### config.mk
export PLATFORM = asap7
export DESIGN_NAME = multicycle_control
export DESIGN_NICKNAME = d
export VERILOG_FILES = /design/src/rtl/multicycle_pkg.sv /design/src/rtl/mem_wait_timer.sv /design/src/rtl/multicycle_control.sv
export SDC_FILE = /design/constraint.sdc
export NUM_CORES = 1
export LEC_CHECK = 0
export ABC_AREA = 1
export BUFFER_PORTS_ARGS = -buffer_cell BUFx3_ASAP7_75t_R
export CORE_ASPECT_RATIO = 0.8
export CORE_MARGIN = 1
export CORE_UTILIZATION = 47
export CORNER = BC
export DETAILED_ROUTE_END_ITERATION = 16
export GPL_TIMING_DRIVEN = 0
export PLACE_DENSITY_LB_ADDON = 0.25
export REMOVE_ABC_BUFFERS = 1
export SETUP_SLACK_MARGIN = 20.0
export SYNTH_ARGS = -nofsm -noshare
export SYNTH_HDL_FRONTEND = slang
export SYNTH_HIERARCHICAL = 1
export SYNTH_MINIMUM_KEEP_SIZE = 0
export SYNTH_SLANG_ARGS = --single-unit
### constraint.sdc
# times in ps, capacitances in fF
create_clock -name clk -period 630 [get_ports clk]
set_input_delay 31.5 -clock clk [delete_from_list [all_inputs] [get_ports clk]]
set_output_delay 31.5 -clock clk [all_outputs]
set_load 1 [all_outputs]
### src/rtl/multicycle_pkg.sv
// Shared definitions for the multi-cycle control unit: state encoding,
// RV32 major opcodes, datapath mux encodings and the control word layout.
package multicycle_pkg;

    // ------------------------------------------------------------------
    // State encoding. Plain constants keep the encoding visible on the
    // state_o debug port and stable across tool versions.
    // ------------------------------------------------------------------
    localparam int STATE_W = 4;
    typedef logic [STATE_W-1:0] state_t;

    localparam state_t S_RST      = 4'd0;
    localparam state_t S_FETCH    = 4'd1;
    localparam state_t S_DECODE   = 4'd2;
    localparam state_t S_EXEC_R   = 4'd3;
    localparam state_t S_EXEC_I   = 4'd4;
    localparam state_t S_MEM_ADDR = 4'd5;
    localparam state_t S_MEM_RD   = 4'd6;
    localparam state_t S_MEM_WR   = 4'd7;
    localparam state_t S_WB_ALU   = 4'd8;
    localparam state_t S_WB_MEM   = 4'd9;
    localparam state_t S_BRANCH   = 4'd10;
    localparam state_t S_JAL      = 4'd11;
    localparam state_t S_JALR     = 4'd12;
    localparam state_t S_ILLEGAL  = 4'd13;

    // ------------------------------------------------------------------
    // Major opcodes (instruction[6:0]) understood by the sequencer.
    // ------------------------------------------------------------------
    localparam logic [6:0] OP_RTYPE  = 7'b0110011;
    localparam logic [6:0] OP_ITYPE  = 7'b0010011;
    localparam logic [6:0] OP_LOAD   = 7'b0000011;
    localparam logic [6:0] OP_STORE  = 7'b0100011;
    localparam logic [6:0] OP_BRANCH = 7'b1100011;
    localparam logic [6:0] OP_JAL    = 7'b1101111;
    localparam logic [6:0] OP_JALR   = 7'b1100111;

    // ------------------------------------------------------------------
    // Datapath mux / ALU encodings.
    // ------------------------------------------------------------------
    localparam logic [1:0] PC_SRC_ALU     = 2'b00;
    localparam logic [1:0] PC_SRC_ALUOUT  = 2'b01;

    localparam logic [1:0] WB_SRC_ALUOUT  = 2'b00;
    localparam logic [1:0] WB_SRC_MDR     = 2'b01;
    localparam logic [1:0] WB_SRC_PC      = 2'b10;

    localparam logic [1:0] SRC_A_PC       = 2'b00;
    localparam logic [1:0] SRC_A_RS1      = 2'b01;
    localparam logic [1:0] SRC_A_OLD_PC   = 2'b10;

    localparam logic [1:0] SRC_B_RS2      = 2'b00;
    localparam logic [1:0] SRC_B_FOUR     = 2'b01;
    localparam logic [1:0] SRC_B_IMM      = 2'b10;

    localparam logic [1:0] ALU_OP_ADD     = 2'b00;
    localparam logic [1:0] ALU_OP_BRANCH  = 2'b01;
    localparam logic [1:0] ALU_OP_RFUNCT  = 2'b10;
    localparam logic [1:0] ALU_OP_IFUNCT  = 2'b11;

    // ------------------------------------------------------------------
    // Control word driven towards the datapath. Everything except the
    // sticky trap flags lives here so a single default clears it all.
    // ------------------------------------------------------------------
    typedef struct packed {
        logic       pcWrite;
        logic [1:0] pcSrc;
        logic       irWrite;
        logic       iord;
        logic       memRead;
        logic       memWrite;
        logic [1:0] memToReg;
        logic [1:0] aluSrcA;
        logic [1:0] aluSrcB;
        logic [1:0] aluOp;
        logic       regWrite;
    } ctrl_t;

    localparam ctrl_t CTRL_IDLE = '0;

    // Dispatch target for the state after DECODE. Jumps fall into the
    // illegal trap when the core is built without jump support.
    function automatic state_t dispatchOpcode(input logic [6:0] op,
                                              input logic       jumpEn);
        state_t target;
        case (op)
            OP_RTYPE:           target = S_EXEC_R;
            OP_ITYPE:           target = S_EXEC_I;
            OP_LOAD, OP_STORE:  target = S_MEM_ADDR;
            OP_BRANCH:          target = S_BRANCH;
            OP_JAL:             target = jumpEn ? S_JAL  : S_ILLEGAL;
            OP_JALR:            target = jumpEn ? S_JALR : S_ILLEGAL;
            default:            target = S_ILLEGAL;
        endcase
        return target;
    endfunction

    // States that sit on the memory handshake and may time out.
    function automatic logic isMemWaitState(input state_t s);
        return (s == S_FETCH) || (s == S_MEM_RD) || (s == S_MEM_WR);
    endfunction

endpackage

### src/rtl/mem_wait_timer.sv
// Counts consecutive cycles a memory access has been left waiting and
// raises timeout on the last permitted cycle. A MEM_TIMEOUT of zero turns
// the watchdog off entirely. CNT_W must be wide enough to hold
// MEM_TIMEOUT-1.
module mem_wait_timer #(
    parameter int MEM_TIMEOUT = 16,
    parameter int CNT_W       = 8
) (
    input  logic clk,
    input  logic rst,
    input  logic waiting,
    input  logic mem_ready,
    output logic timeout
);

    localparam bit TIMEOUT_EN = (MEM_TIMEOUT > 0);
    localparam int LIMIT_INT  = (MEM_TIMEOUT > 0) ? (MEM_TIMEOUT - 1) : 0;
    localparam logic [CNT_W-1:0] LIMIT = CNT_W'(LIMIT_INT);

    logic [CNT_W-1:0] count_q;
    logic [CNT_W-1:0] count_d;
    logic             stalled;

    // A cycle only counts as stalled while the access is still unanswered;
    // mem_ready ends the access (and the state) so the count restarts.
    assign stalled = waiting && !mem_ready;

    // The compare looks at the count of stalls already seen, so the
    // MEM_TIMEOUT-th unanswered cycle is the one that trips the watchdog.
    assign timeout = TIMEOUT_EN && stalled && (count_q == LIMIT);

    // Next count: grow while stalled (saturating when the watchdog is off),
    // otherwise clear so every new state starts from zero.
    always_comb begin
        count_d = '0;
        if (stalled && !timeout) begin
            if (count_q == '1) begin
                count_d = count_q;
            end else begin
                count_d = count_q + CNT_W'(1);
            end
        end
    end

    // Wait counter register.
    always_ff @(posedge clk or posedge rst) begin
        if (rst) begin
            count_q <= '0;
        end else begin
            count_q <= count_d;
        end
    end

endmodule

### src/rtl/multicycle_control.sv
// Multi-cycle main controller. Walks one instruction through fetch,
// decode, execute, memory and writeback states, drives the shared-ALU /
// single-memory datapath, and parks in a trap state on an illegal opcode
// or a memory handshake timeout.
module multicycle_control
    import multicycle_pkg::*;
#(
    parameter int MEM_TIMEOUT  = 16,
    parameter bit SUPPORT_JUMP = 1'b1,
    parameter int CNT_W        = 8
) (
    input  logic       clk,
    input  logic       rst,
    input  logic [6:0] opcode,
    input  logic       mem_ready,
    input  logic       branch_taken,
    output logic       pc_write,
    output logic [1:0] pc_src,
    output logic       ir_write,
    output logic       iord,
    output logic       mem_read,
    output logic       mem_write,
    output logic [1:0] mem_to_reg,
    output logic [1:0] alu_src_a,
    output logic [1:0] alu_src_b,
    output logic [1:0] alu_op,
    output logic       reg_write,
    output logic       trap,
    output logic       bus_error,
    output logic [3:0] state_o
);

    state_t state_q;
    state_t state_d;
    logic   trap_q;
    logic   bus_error_q;
    logic   memWaiting;
    logic   memTimeout;
    ctrl_t  ctrl;

    assign memWaiting = isMemWaitState(state_q);

    mem_wait_timer #(
        .MEM_TIMEOUT (MEM_TIMEOUT),
        .CNT_W       (CNT_W)
    ) u_mem_wait_timer (
        .clk       (clk),
        .rst       (rst),
        .waiting   (memWaiting),
        .mem_ready (mem_ready),
        .timeout   (memTimeout)
    );

    // Next-state sequencing. Handshake states hold until mem_ready, and a
    // watchdog expiry (only possible while mem_ready is low) diverts to the
    // trap. Unused encodings also trap so a corrupted state cannot drive
    // the datapath.
    always_comb begin
        state_d = state_q;
        case (state_q)
            S_RST:      state_d = S_FETCH;
            S_FETCH: begin
                if (mem_ready) begin
                    state_d = S_DECODE;
                end else if (memTimeout) begin
                    state_d = S_ILLEGAL;
                end
            end
            S_DECODE:   state_d = dispatchOpcode(opcode, SUPPORT_JUMP);
            S_EXEC_R:   state_d = S_WB_ALU;
            S_EXEC_I:   state_d = S_WB_ALU;
            S_MEM_ADDR: state_d = (opcode == OP_STORE) ? S_MEM_WR : S_MEM_RD;
            S_MEM_RD: begin
                if (mem_ready) begin
                    state_d = S_WB_MEM;
                end else if (memTimeout) begin
                    state_d = S_ILLEGAL;
                end
            end
            S_MEM_WR: begin
                if (mem_ready) begin
                    state_d = S_FETCH;
                end else if (memTimeout) begin
                    state_d = S_ILLEGAL;
                end
            end
            S_WB_ALU:   state_d = S_FETCH;
            S_WB_MEM:   state_d = S_FETCH;
            S_BRANCH:   state_d = S_FETCH;
            S_JAL:      state_d = S_FETCH;
            S_JALR:     state_d = S_FETCH;
            S_ILLEGAL:  state_d = S_ILLEGAL;
            default:    state_d = S_ILLEGAL;
        endcase
    end

    // State register plus the sticky trap flags; the flags rise together
    // with the entry into the trap state and only reset clears them.
    always_ff @(posedge clk or posedge rst) begin
        if (rst) begin
            state_q     <= S_RST;
            trap_q      <= 1'b0;
            bus_error_q <= 1'b0;
        end else begin
            state_q <= state_d;
            if (state_d == S_ILLEGAL) begin
                trap_q <= 1'b1;
            end
            if (memTimeout) begin
                bus_error_q <= 1'b1;
            end
        end
    end

    // Control word decoded from the current state. Only the fetch write
    // enables and the branch PC write look at live inputs; everything else
    // is a pure function of state so a reset clears it immediately.
    always_comb begin
        ctrl = CTRL_IDLE;
        case (state_q)
            S_FETCH: begin
                ctrl.memRead = 1'b1;
                ctrl.iord    = 1'b0;
                ctrl.aluSrcA = SRC_A_PC;
                ctrl.aluSrcB = SRC_B_FOUR;
                ctrl.aluOp   = ALU_OP_ADD;
                ctrl.pcSrc   = PC_SRC_ALU;
                ctrl.irWrite = mem_ready;
                ctrl.pcWrite = mem_ready;
            end
            S_DECODE: begin
                ctrl.aluSrcA = SRC_A_OLD_PC;
                ctrl.aluSrcB = SRC_B_IMM;
                ctrl.aluOp   = ALU_OP_ADD;
            end
            S_EXEC_R: begin
                ctrl.aluSrcA = SRC_A_RS1;
                ctrl.aluSrcB = SRC_B_RS2;
                ctrl.aluOp   = ALU_OP_RFUNCT;
            end
            S_EXEC_I: begin
                ctrl.aluSrcA = SRC_A_RS1;
                ctrl.aluSrcB = SRC_B_IMM;
                ctrl.aluOp   = ALU_OP_IFUNCT;
            end
            S_MEM_ADDR: begin
                ctrl.aluSrcA = SRC_A_RS1;
                ctrl.aluSrcB = SRC_B_IMM;
                ctrl.aluOp   = ALU_OP_ADD;
            end
            S_MEM_RD: begin
                ctrl.memRead = 1'b1;
                ctrl.iord    = 1'b1;
            end
            S_MEM_WR: begin
                ctrl.memWrite = 1'b1;
                ctrl.iord     = 1'b1;
            end
            S_WB_ALU: begin
                ctrl.regWrite = 1'b1;
                ctrl.memToReg = WB_SRC_ALUOUT;
            end
            S_WB_MEM: begin
                ctrl.regWrite = 1'b1;
                ctrl.memToReg = WB_SRC_MDR;
            end
            S_BRANCH: begin
                ctrl.aluSrcA = SRC_A_RS1;
                ctrl.aluSrcB = SRC_B_RS2;
                ctrl.aluOp   = ALU_OP_BRANCH;
                ctrl.pcSrc   = PC_SRC_ALUOUT;
                ctrl.pcWrite = branch_taken;
            end
            S_JAL: begin
                ctrl.pcWrite  = 1'b1;
                ctrl.pcSrc    = PC_SRC_ALUOUT;
                ctrl.regWrite = 1'b1;
                ctrl.memToReg = WB_SRC_PC;
            end
            S_JALR: begin
                ctrl.aluSrcA  = SRC_A_RS1;
                ctrl.aluSrcB  = SRC_B_IMM;
                ctrl.aluOp    = ALU_OP_ADD;
                ctrl.pcSrc    = PC_SRC_ALU;
                ctrl.pcWrite  = 1'b1;
                ctrl.regWrite = 1'b1;
                ctrl.memToReg = WB_SRC_PC;
            end
            default: ctrl = CTRL_IDLE;
        endcase
    end

    assign pc_write   = ctrl.pcWrite;
    assign pc_src     = ctrl.pcSrc;
    assign ir_write   = ctrl.irWrite;
    assign iord       = ctrl.iord;
    assign mem_read   = ctrl.memRead;
    assign mem_write  = ctrl.memWrite;
    assign mem_to_reg = ctrl.memToReg;
    assign alu_src_a  = ctrl.aluSrcA;
    assign alu_src_b  = ctrl.aluSrcB;
    assign alu_op     = ctrl.aluOp;
    assign reg_write  = ctrl.regWrite;
    assign trap       = trap_q;
    assign bus_error  = bus_error_q;
    assign state_o    = state_q;

endmodule

* Word level (Yosys, flattened, before mapping)
Cells that the tools add are included.
Operators by class: reductions and logical operators 16, shifts and indexed selects 0, add/sub/neg operators 1, equal/unequal tests 23, divide/modulo/power cells 0, order comparisons 0, multiply operators 0, multiplexer cells 17, bitwise operators 0
Operators with widths (count):
- one-hot mux 6 bit (6 select lines) | 1
- one-hot mux 4 bit (7 select lines) | 1
- equality test 4 bit (second input constant) | 6
- one-hot mux 4 bit (6 select lines) | 1
- equality test 7 bit (second input constant) | 3
- equality test 4 x 3 -> 1 bit (second input constant) | 4
- two-way mux 4 bit | 4
- two-way mux 8 bit | 2
- equality test 7 x 6 -> 1 bit (second input constant) | 2
- one-hot mux 3 bit (4 select lines) | 1
- OR reduction 2 bit | 6
- adder 8 x 1 -> 8 bit (second input constant) | 1
- equality test 4 x 2 -> 1 bit (second input constant) | 2
- equality test 8 x 4 -> 1 bit (second input constant) | 1
- equality test 8 bit (second input constant) | 1
- equality test 7 x 2 -> 1 bit (second input constant) | 1
- equality test 7 x 5 -> 1 bit (second input constant) | 1
- two-way mux 1 bit | 6
- OR reduction 6 bit | 1
- equality test 4 x 1 -> 1 bit (second input constant) | 1
- logical NOT 4 bit | 1
- one-hot mux 2 bit (2 select lines) | 1
- OR reduction 4 bit | 1
- logical AND 1 bit | 3
- other kinds (3) | 5
Word-level totals: RAM bits 0, memories 0, bits of input ports 11, flip-flop bits (word level) 14, bits in read-only memories 0, bits in latches 0

* Logic depth before layout (Yosys ltp)
Gate-level depths: netlist of run 1.
depth after elaboration 9, mapped depth 14, mapped depth without buffers 14

* Modules after synthesis
Netlist of run 1, hierarchy kept.
Modules (own cells, without submodules):
- multicycle_control | cells an instance 115, instances 1, area each 12.830 um^2, seq. area each 2.274 um^2
- mem_wait_timer | cells an instance 49, instances 1, area each 7.480 um^2, seq. area each 3.033 um^2

* Worst setup path before layout of run 1
Ideal clock, no wire load.
path kind reg2reg, start register state_q[0] (netlist: state_o[0]), end register trap_q (netlist: trap), path slack 381.9 ps, stages on the path, launching flop included 15, clock period less this slack 248.1 ps, required time 615.0 ps, arrival 233.1 ps, cell sequence DFFASRHQNx1 INVx5 NAND2x2 NOR2x2 AO21x2 AND2x2 AND2x2 INVx1 NAND2x1 NOR2x1 OAI21x1 NAND2x1 AOI21x1 OAI21x1 OAI21x1
Between the ends: longest elaborated chain between the ends 9, elaborated cells on any way between the ends 25, those cells by class eq/ne: 13; mux: 5; reduce/logical: 7
RTL lines:
- start: declaration | RTL line multicycle_control.sv:33 | state_t state_q;
- start signal: assignment | RTL line multicycle_control.sv:105 | state_q <= state_d;
- equality test 4 x 1 -> 1 bit or equality test 4 x 3 -> 1 bit (tied branches) | RTL line multicycle_pkg.sv:100 | return (s == S_FETCH) || (s == S_MEM_RD) || (s == S_MEM_WR);
- logical OR 1 bit | RTL line multicycle_pkg.sv:100
- logical OR 1 bit * | RTL line multicycle_pkg.sv:100
- net memWaiting | RTL line multicycle_control.sv:37 | logic memWaiting;
- logical AND 1 bit * | RTL line mem_wait_timer.sv:26 | assign stalled = waiting && !mem_ready;
- logical AND 1 bit * | RTL line mem_wait_timer.sv:30 | assign timeout = TIMEOUT_EN && stalled && (count_q == LIMIT);
- net memTimeout | RTL line multicycle_control.sv:38 | logic memTimeout;
- two-way mux 4 bit * | RTL line multicycle_control.sv:65, multicycle_control.sv:76, multicycle_control.sv:83
- two-way mux 4 bit (on tied branches) | RTL line multicycle_control.sv:63, multicycle_control.sv:74, multicycle_control.sv:81
- one-hot mux 4 bit (7 select lines) * | RTL line multicycle_control.sv:60 | case (state_q)
- equality test 4 bit * | RTL line multicycle_control.sv:106 | if (state_d == S_ILLEGAL) begin
- end signal: assignment | RTL line multicycle_control.sv:102 | trap_q <= 1'b0;
- end signal: assignment | RTL line multicycle_control.sv:107 | trap_q <= 1'b1;
- end: declaration | RTL line multicycle_control.sv:35 | logic trap_q;
Mark *: on every way through the listed nets, which the timed path passes. The rest lies on a longest branch. A chain may end at the register's enable or synchronous reset.

* Worst setup path after layout of run 1
start register state_q[1] (netlist: state_o[1]), end register trap_q (netlist: trap)
Same word-level chain as after synthesis.

==> impl_metrics.yaml, run 1 <==
outcome:
  outcome: "finished clean"
synth:
  synth_warnings: 33
  synth_commonest_cells: "INVx1 (22), NOR2x1 (19), NAND2x1 (17), OAI21x1 (17), DFFASRHQNx1 (14)"
  synth_area_per_cell_sq_um: 0.124
  async_reset_ff_share_pct: 100
  yosys.area.top_type: "DFFASRHQNx1"
  synth_area_sq_um: 20.3
  synthCells: 164
  synth-seq-area-share_pct: 26.1
  synth.most_common_cell: "INVx1"
  ys.flop_type: "DFFASRHQNx1"
  synth_cell_types: 29
  synth_top_area_share_pct: 26.1
  synth_area_leaders: "DFFASRHQNx1 (26%), OAI21x1 (9.8%), NOR2x1 (8.2%)"
  yosys_register_bits: 14
placed_design:
  io_buffers: 31
  hpwl_microns: 297
  place_inst: 246
  place_ws_ps: 360
  gp_congestion: 0.536
clocking:
  post-cts-setup-buffer-count: 0
  cts_tree: "built"
  clk_pin_slew_ps: 18
  h-tree-depth: 1
  cts_resized: 0
  clk_latency_ps: 31
  cts_buffer_depth: 2
  cts_num_sinks: 14
  cts_made_buffers: 3
  clockRootBuffer: "BUFx2"
  hold_buffers: 0
worst_setup_path:
  critical_path_class: "reg -> reg"
  startpoint: "state_o[1]"
  startpoint_type: "register"
  rr_worst_depth: 13
  critical_path.cell_chain: "NAND2x2, NOR2x2, AO21x2, AND2x2, AND2x2, INVx1, NAND2x1, NOR2x1, OAI21x1, NAND2x1, AOI21x1, OAI21x1, OAI21x1"
  timing.rr.start: "state_o[1]"
  critPathCapture: "trap"
  critPathMaxFanout: 8
  reg2reg_to: "trap"
  cp_common_cell: "OAI21x1"
  end_kind: "register"
  regToRegSetupSlack_ps: 356
  critical-path-max-stage-delay_ps: 76
  cp.arrival_ps: 301
  crit_required_ps: 657
  slowest_stage: "DFFASRHQNx1"
detailed_routing:
  drt_iter0_drc: 8
  drcViolationCount: 0
  detail_route.wl_per_cell_microns: 1.37
  vias: 1419
  viasPerCell: 5.68
  drt_first_pass_iters: 4
  wl_microns: 342
  antenna_left: 0
sta:
  holdWs_ps: 3.25
  slew_headroom_pct: 74.6
  worstMarginPinSlew_ps: 81.4
  rsz0062_at_grt: "no"
  worst_slack_ps: 356
  max_freq_mhz: 3650
  final-max-slew-violation-count: 0
  min_period_ps: 274
  hold_violations: 0
  setup_tns_ps: 0
  setup_viol: 0
  finalCritPeriodShare_pct: 43.5
  worst_clock_skew_ps: 1.77
die:
  core_area_sq_um: 41.3
  dieArea_sq_um: 73.7
  io_pins: 33
  initial_core_util_pct: 49.1
  die_w_microns: 9.35
  rows: 21
  die_h_microns: 7.88
global_routing:
  grt_pass1_vias: 1372
  grt_pass1_wl_microns: 580
  grt_overflow_total: 0
  gr-usage-all-layers_pct: 6.10
  grt_max_degree: 9
finish:
  postLayoutCoreUtil_pct: 59.7
  syn2layout_area_growth_pct: 21.5
  layout.nets: 220
  stdcell_count: 250
  drive_above_1_share_pct: 38.5
  antenna_cells: 0
power:
  p_leak_nw: 14.5
  peakVddDrop_mv: 1.73
  power_density_nw_per_um2: 8180
min_path:
  hold_class: "in -> async"
flow_run:
  cap_violations: 0
## state kept, by name (all words and copies together), names as in the netlist
register,count
bus_error,1
u_mem_wait_timer/count_q,8
trap,1
state_o,4
## worst min-delay path by stage
| stage | depth (start not counted) | to | slack, ps | startpoint |
|---|---|---|---|---|
| final | 2 | bus_error | 3 | rst |
| after global routing | 2 | trap | 3 | rst |
| after CTS | 2 | bus_error | 3 | rst |
| after detailed placement | 1 | trap | 37 | trap |
| after global placement | 1 | trap | 37 | trap |
| after floorplan | 1 | u_mem_wait_timer/count_q[0] | 29 | rst |
## cell families after synthesis
kind of cell / Yosys count / synth area share, %
compound gates: 33 / 18.4
xor+xnor: 6 / 4.74
buf+inv: 32 / 9.76
flops: 14 / 26.1
other cells: 3 / 0.646
simple gates: 76 / 40.3
## cells in the final DEF (no fill, tap or decap), types with 2 or more instances in the layout
master / n
AND2x2: 9
AND3x1: 4
AO21x1: 5
AOI21x1: 5
BUFx2: 3
BUFx3: 31
DFFASRHQNx1: 14
INVx1: 22
INVx2: 2
INVx3: 2
INVx4: 2
NAND2x1: 17
NAND2x2: 11
NAND3x1: 7
NOR2x1: 19
NOR2x2: 6
OA21x2: 3
OAI21x1: 17
OR4x1: 2
TIEHIx1: 14
XNOR2x2: 2
XOR2x2: 4
## power by group
group,total (mW),switching (mW),internal (mW)
Combinational,0.132,0.0729,0.0587
Sequential,0.0460,0.0149,0.0311
Clock,0.0243,0.0108,0.0135
Total,0.202,0.0986,0.103
## through the flow
step	power (mW)	area [sq um]
floorplan	0.142	20.4
global placement	0.178	24.3
detailed placement	0.179	24.3
CTS	0.203	24.7
global route	0.210	24.7
finish	0.202	24.7
## layer usage
layer | vias up | wire length [microns] | part of all wire, % | GRT usage [%]
M7 | - | 0 | 0 | 0
M6 | 0 | 0 | 0 | 0
M5 | 0 | 9 | 2.6 | 1.65
M4 | 12 | 35 | 10 | 2.84
M3 | 71 | 152 | 44 | 11.0
M2 | 756 | 145 | 42 | 14.5
M1 | 580 | - | - | -
## layout make-up
| type | instances | area (sq um) |
|---|---|---|
| Multi-Input combinational cell | 115 | 12.9 |
| Tie cell | 15 | 0.656 |
| Clock buffer | 4 | 0.394 |
| Fill cell | 228 | 16.7 |
| Inverter | 29 | 1.50 |
| Tap cell | 42 | 1.22 |
| Timing Repair Buffer | 31 | 2.71 |
| Sequential cell | 14 | 5.31 |
## critical path, delay by kind of cell, from the launching register on
family | cells | cell delay (ps)
AND/OR/NAND/NOR | 7 | 115
flip-flops | 1 | 76
AO/OA/AOI/OAI | 5 | 63
buffers and inverters | 1 | 11
Power figures use the tool's default switching activity.
==> inputs of run 2 (changes only) <==
--- a/config.mk
+++ b/config.mk
@@ -5,7 +5,7 @@
 export SDC_FILE = /design/constraint.sdc
 export NUM_CORES = 1
 export LEC_CHECK = 0
-export ABC_AREA = 1
+export ABC_AREA = 0
 export BUFFER_PORTS_ARGS = -buffer_cell BUFx3_ASAP7_75t_R
 export CORE_ASPECT_RATIO = 0.8
 export CORE_MARGIN = 1
==> constraint.sdc (replaced) <==
# times in ps, capacitances in fF
create_clock -name clk -period 280 [get_ports clk]
set_input_delay 14 -clock clk [delete_from_list [all_inputs] [get_ports clk]]
set_output_delay 14 -clock clk [all_outputs]
set_load 1 [all_outputs]
==> run 2 against run 1 <==
Against the previous run:
- combinational power rose by 140%
- die area fell by 10%
- worst hold slack got worse by 1.1 ps
- core utilization rose by 1.7 points
- clock-buffer cell count did not move
- highest routed layer unchanged
- clock skew rose by 0.48 ps
- critical endpoint unchanged
- global-route usage rose by 1.1 points
- routed wire length rose by 8.5%
==> impl_metrics.yaml, run 2 <==
finish:
  antenna_cells: 0
  layout.nets: 207
  drive_above_1_share_pct: 47.7
  top_register: "u_mem_wait_timer/count_q"
  final_cell_mix: "BUFx3 (39), INVx1 (21), DFFASRHQNx1 (14), TIEHIx1 (14)"
  largest_reg_flops: 8
  layout_commonest_cell: "BUFx3"
  stdcell_count: 235
  postLayoutCoreUtil_pct: 61.4
  syn2layout_area_growth_pct: 27.5
synth:
  yosys.area.top_type: "DFFASRHQNx1"
  synth.most_common_cell: "INVx1"
  synth_top_area_share_pct: 30.0
  synth_area_per_cell_sq_um: 0.121
  synth-seq-area-share_pct: 30.0
  synth_area_leaders: "DFFASRHQNx1 (30%), OA21x2 (5.8%), AND3x1 (5.4%)"
  yosys_register_bits: 14
  synth_warnings: 33
  synthCells: 146
  synth_cell_types: 39
  synth_commonest_cells: "INVx1 (22), DFFASRHQNx1 (14), AND3x1 (11)"
  async_reset_ff_share_pct: 100
  ys.flop_type: "DFFASRHQNx1"
  synth_area_sq_um: 17.7
power:
  power_switching_mw: 0.182
  p_clk_share_pct: 11.9
  switching_share_pct: 39.6
  power_density_nw_per_um2: 20500
  p_leak_nw: 13.7
  p_comb_share_pct: 67.9
  peakVddDrop_mv: 4.94
  intPower_mw: 0.279
  power_mw: 0.461
  pwr-share-seq_pct: 20.2
placed_design:
  hpwl_microns: 280
  io_buffers: 31
  gp_congestion: 0.524
  place_inst: 221
detailed_routing:
  antenna_left: 0
  viasPerCell: 6.13
  vias: 1440
  detail_route.wl_per_cell_microns: 1.58
  drt_first_pass_iters: 4
  m3_length_microns: 164
  wl_microns: 371
  drcViolationCount: 0
  wl_m4_microns: 43
  m2Wirelength_microns: 148
  drt_iter0_drc: 38
worst_setup_path:
  end_kind: "register"
  timing.rr.start: "state_o[1]"
  crit_required_ps: 310
  critical_path_class: "reg -> reg"
  startpoint_type: "register"
  reg2reg_to: "trap"
  regToRegSetupSlack_ps: 30
  critPathMaxFanout: 5
  cp.arrival_ps: 280
  rr_worst_depth: 12
sta:
  finalCritPeriodShare_pct: 89.4
  worst_clock_skew_ps: 2.25
  hold_violations: 0
  worstMarginPinSlew_ps: 49.3
  slew_headroom_pct: 84.6
  max_freq_mhz: 4000
  setup_viol: 0
  final-max-slew-violation-count: 0
  min_period_ps: 250
  holdWs_ps: 2.16
  rsz0062_at_grt: "no"
  setup_tns_ps: 0
clocking:
  clockRootBuffer: "BUFx2"
  clk_pin_slew_ps: 19
  cts_buffer_depth: 2
  cts_made_buffers: 3
  cts_num_sinks: 14
  clk_latency_ps: 31
  h-tree-depth: 1
  cts_tree: "built"
die:
  initial_core_util_pct: 48.1
  die_w_microns: 8.86
  core_area_sq_um: 36.7
  io_pins: 33
  die_h_microns: 7.49
  rows: 20
  dieArea_sq_um: 66.3
global_routing:
  grt_pass1_vias: 1431
  grt_overflow_total: 0
  gr-usage-all-layers_pct: 7.16
  grt_max_degree: 12
  grt_pass1_wl_microns: 627
flow_run:
  cap_violations: 0
min_path:
  hold_class: "in -> async"
outcome:
  outcome: "finished clean"
==> run 2: worst max path at each step <==
stage | end | slack (ps) | cells after the start | start
floorplan | trap | -3 | 12 | state_o[1]
global placement | trap | -20 | 12 | state_o[1]
detailed placement | trap | -22 | 12 | state_o[1]
CTS | trap | 26 | 12 | state_o[2]
global route | trap | 22 | 12 | state_o[1]
finish | trap | 30 | 12 | state_o[1]
==> run 2: per-layer routing <==
layer  GRT usage (%)  vias up  part of all wire [%]
M1                 -      581                     -
M2              17.7      753                    40
M3              12.2       91                    44
M4              3.39       15                    12
M5              2.12        0                   3.8
M6                 0        0                     0
M7                 0        -                     0
==> run 2: logic make-up (layout without fill, tap and decap cells) <==
group | after synthesis | count (layout) | synth area share (%)
AOI/OAI and AO/OA | 31 | 31 | 20.3
xor gates and xnor gates | 1 | 1 | 0.907
buffers and inverters | 33 | 70 | 12.3
DFF | 14 | 14 | 30.0
other | 3 | 15 | 0.742
and+or+nand+nor | 64 | 64 | 35.8
==> run 2: layout make-up <==
class	count	area, sq um
fill	207	14.2
inverter	25	1.22
tie	15	0.656
sequential	14	5.31
timing repair buffer	41	3.56
tap	40	1.17
multi-input combinational	96	10.2
clock buffer	4	0.394
==> run 2: worst max-delay path: stages (launching register included) <==
cell	delay, ps
DFFASRHQNx1	56
AND2x4	23
AND3x4	21
OR2x6	19
INVx2	8
NOR2x2	8
AND3x4	20
OR4x1	26
INVx1	7
OA21x2	16
AOI21x1	7
OA31x2	23
AO31x2	13
==> run 2: repair_timing <==
action | 4_1_cts | 5_1_grt
endpoints found under the setup margin | 4 | 1
hold buffers | 2 | 0
hold endpoints to repair | 14 | 0
gates resized for setup | 3 | 1
pin swaps | 2 | 2
setup buffers | 7 | 1
==> run 2: stage by stage <==
| stage | setup slack, ps | cell area (sq um) |
|---|---|---|
| floorplan | -2.52 | 17.2 |
| global placement | -20.1 | 21.1 |
| detailed placement | -21.7 | 21.1 |
| CTS | 26.0 | 22.5 |
| global route | 22.1 | 22.6 |
| finish | 29.8 | 22.6 |
==> run 2: power groups by stage <==
stage | Combinational [mW] | Clock [mW] | Sequential (mW)
2_1_floorplan | 0.188 | 0 | 0.108
3_3_place_gp | 0.266 | 0 | 0.114
3_5_place_dp | 0.267 | 0 | 0.114
4_1_cts | 0.311 | 0.0559 | 0.0929
5_1_grt | 0.326 | 0.0582 | 0.0941
6_report | 0.313 | 0.0551 | 0.0931
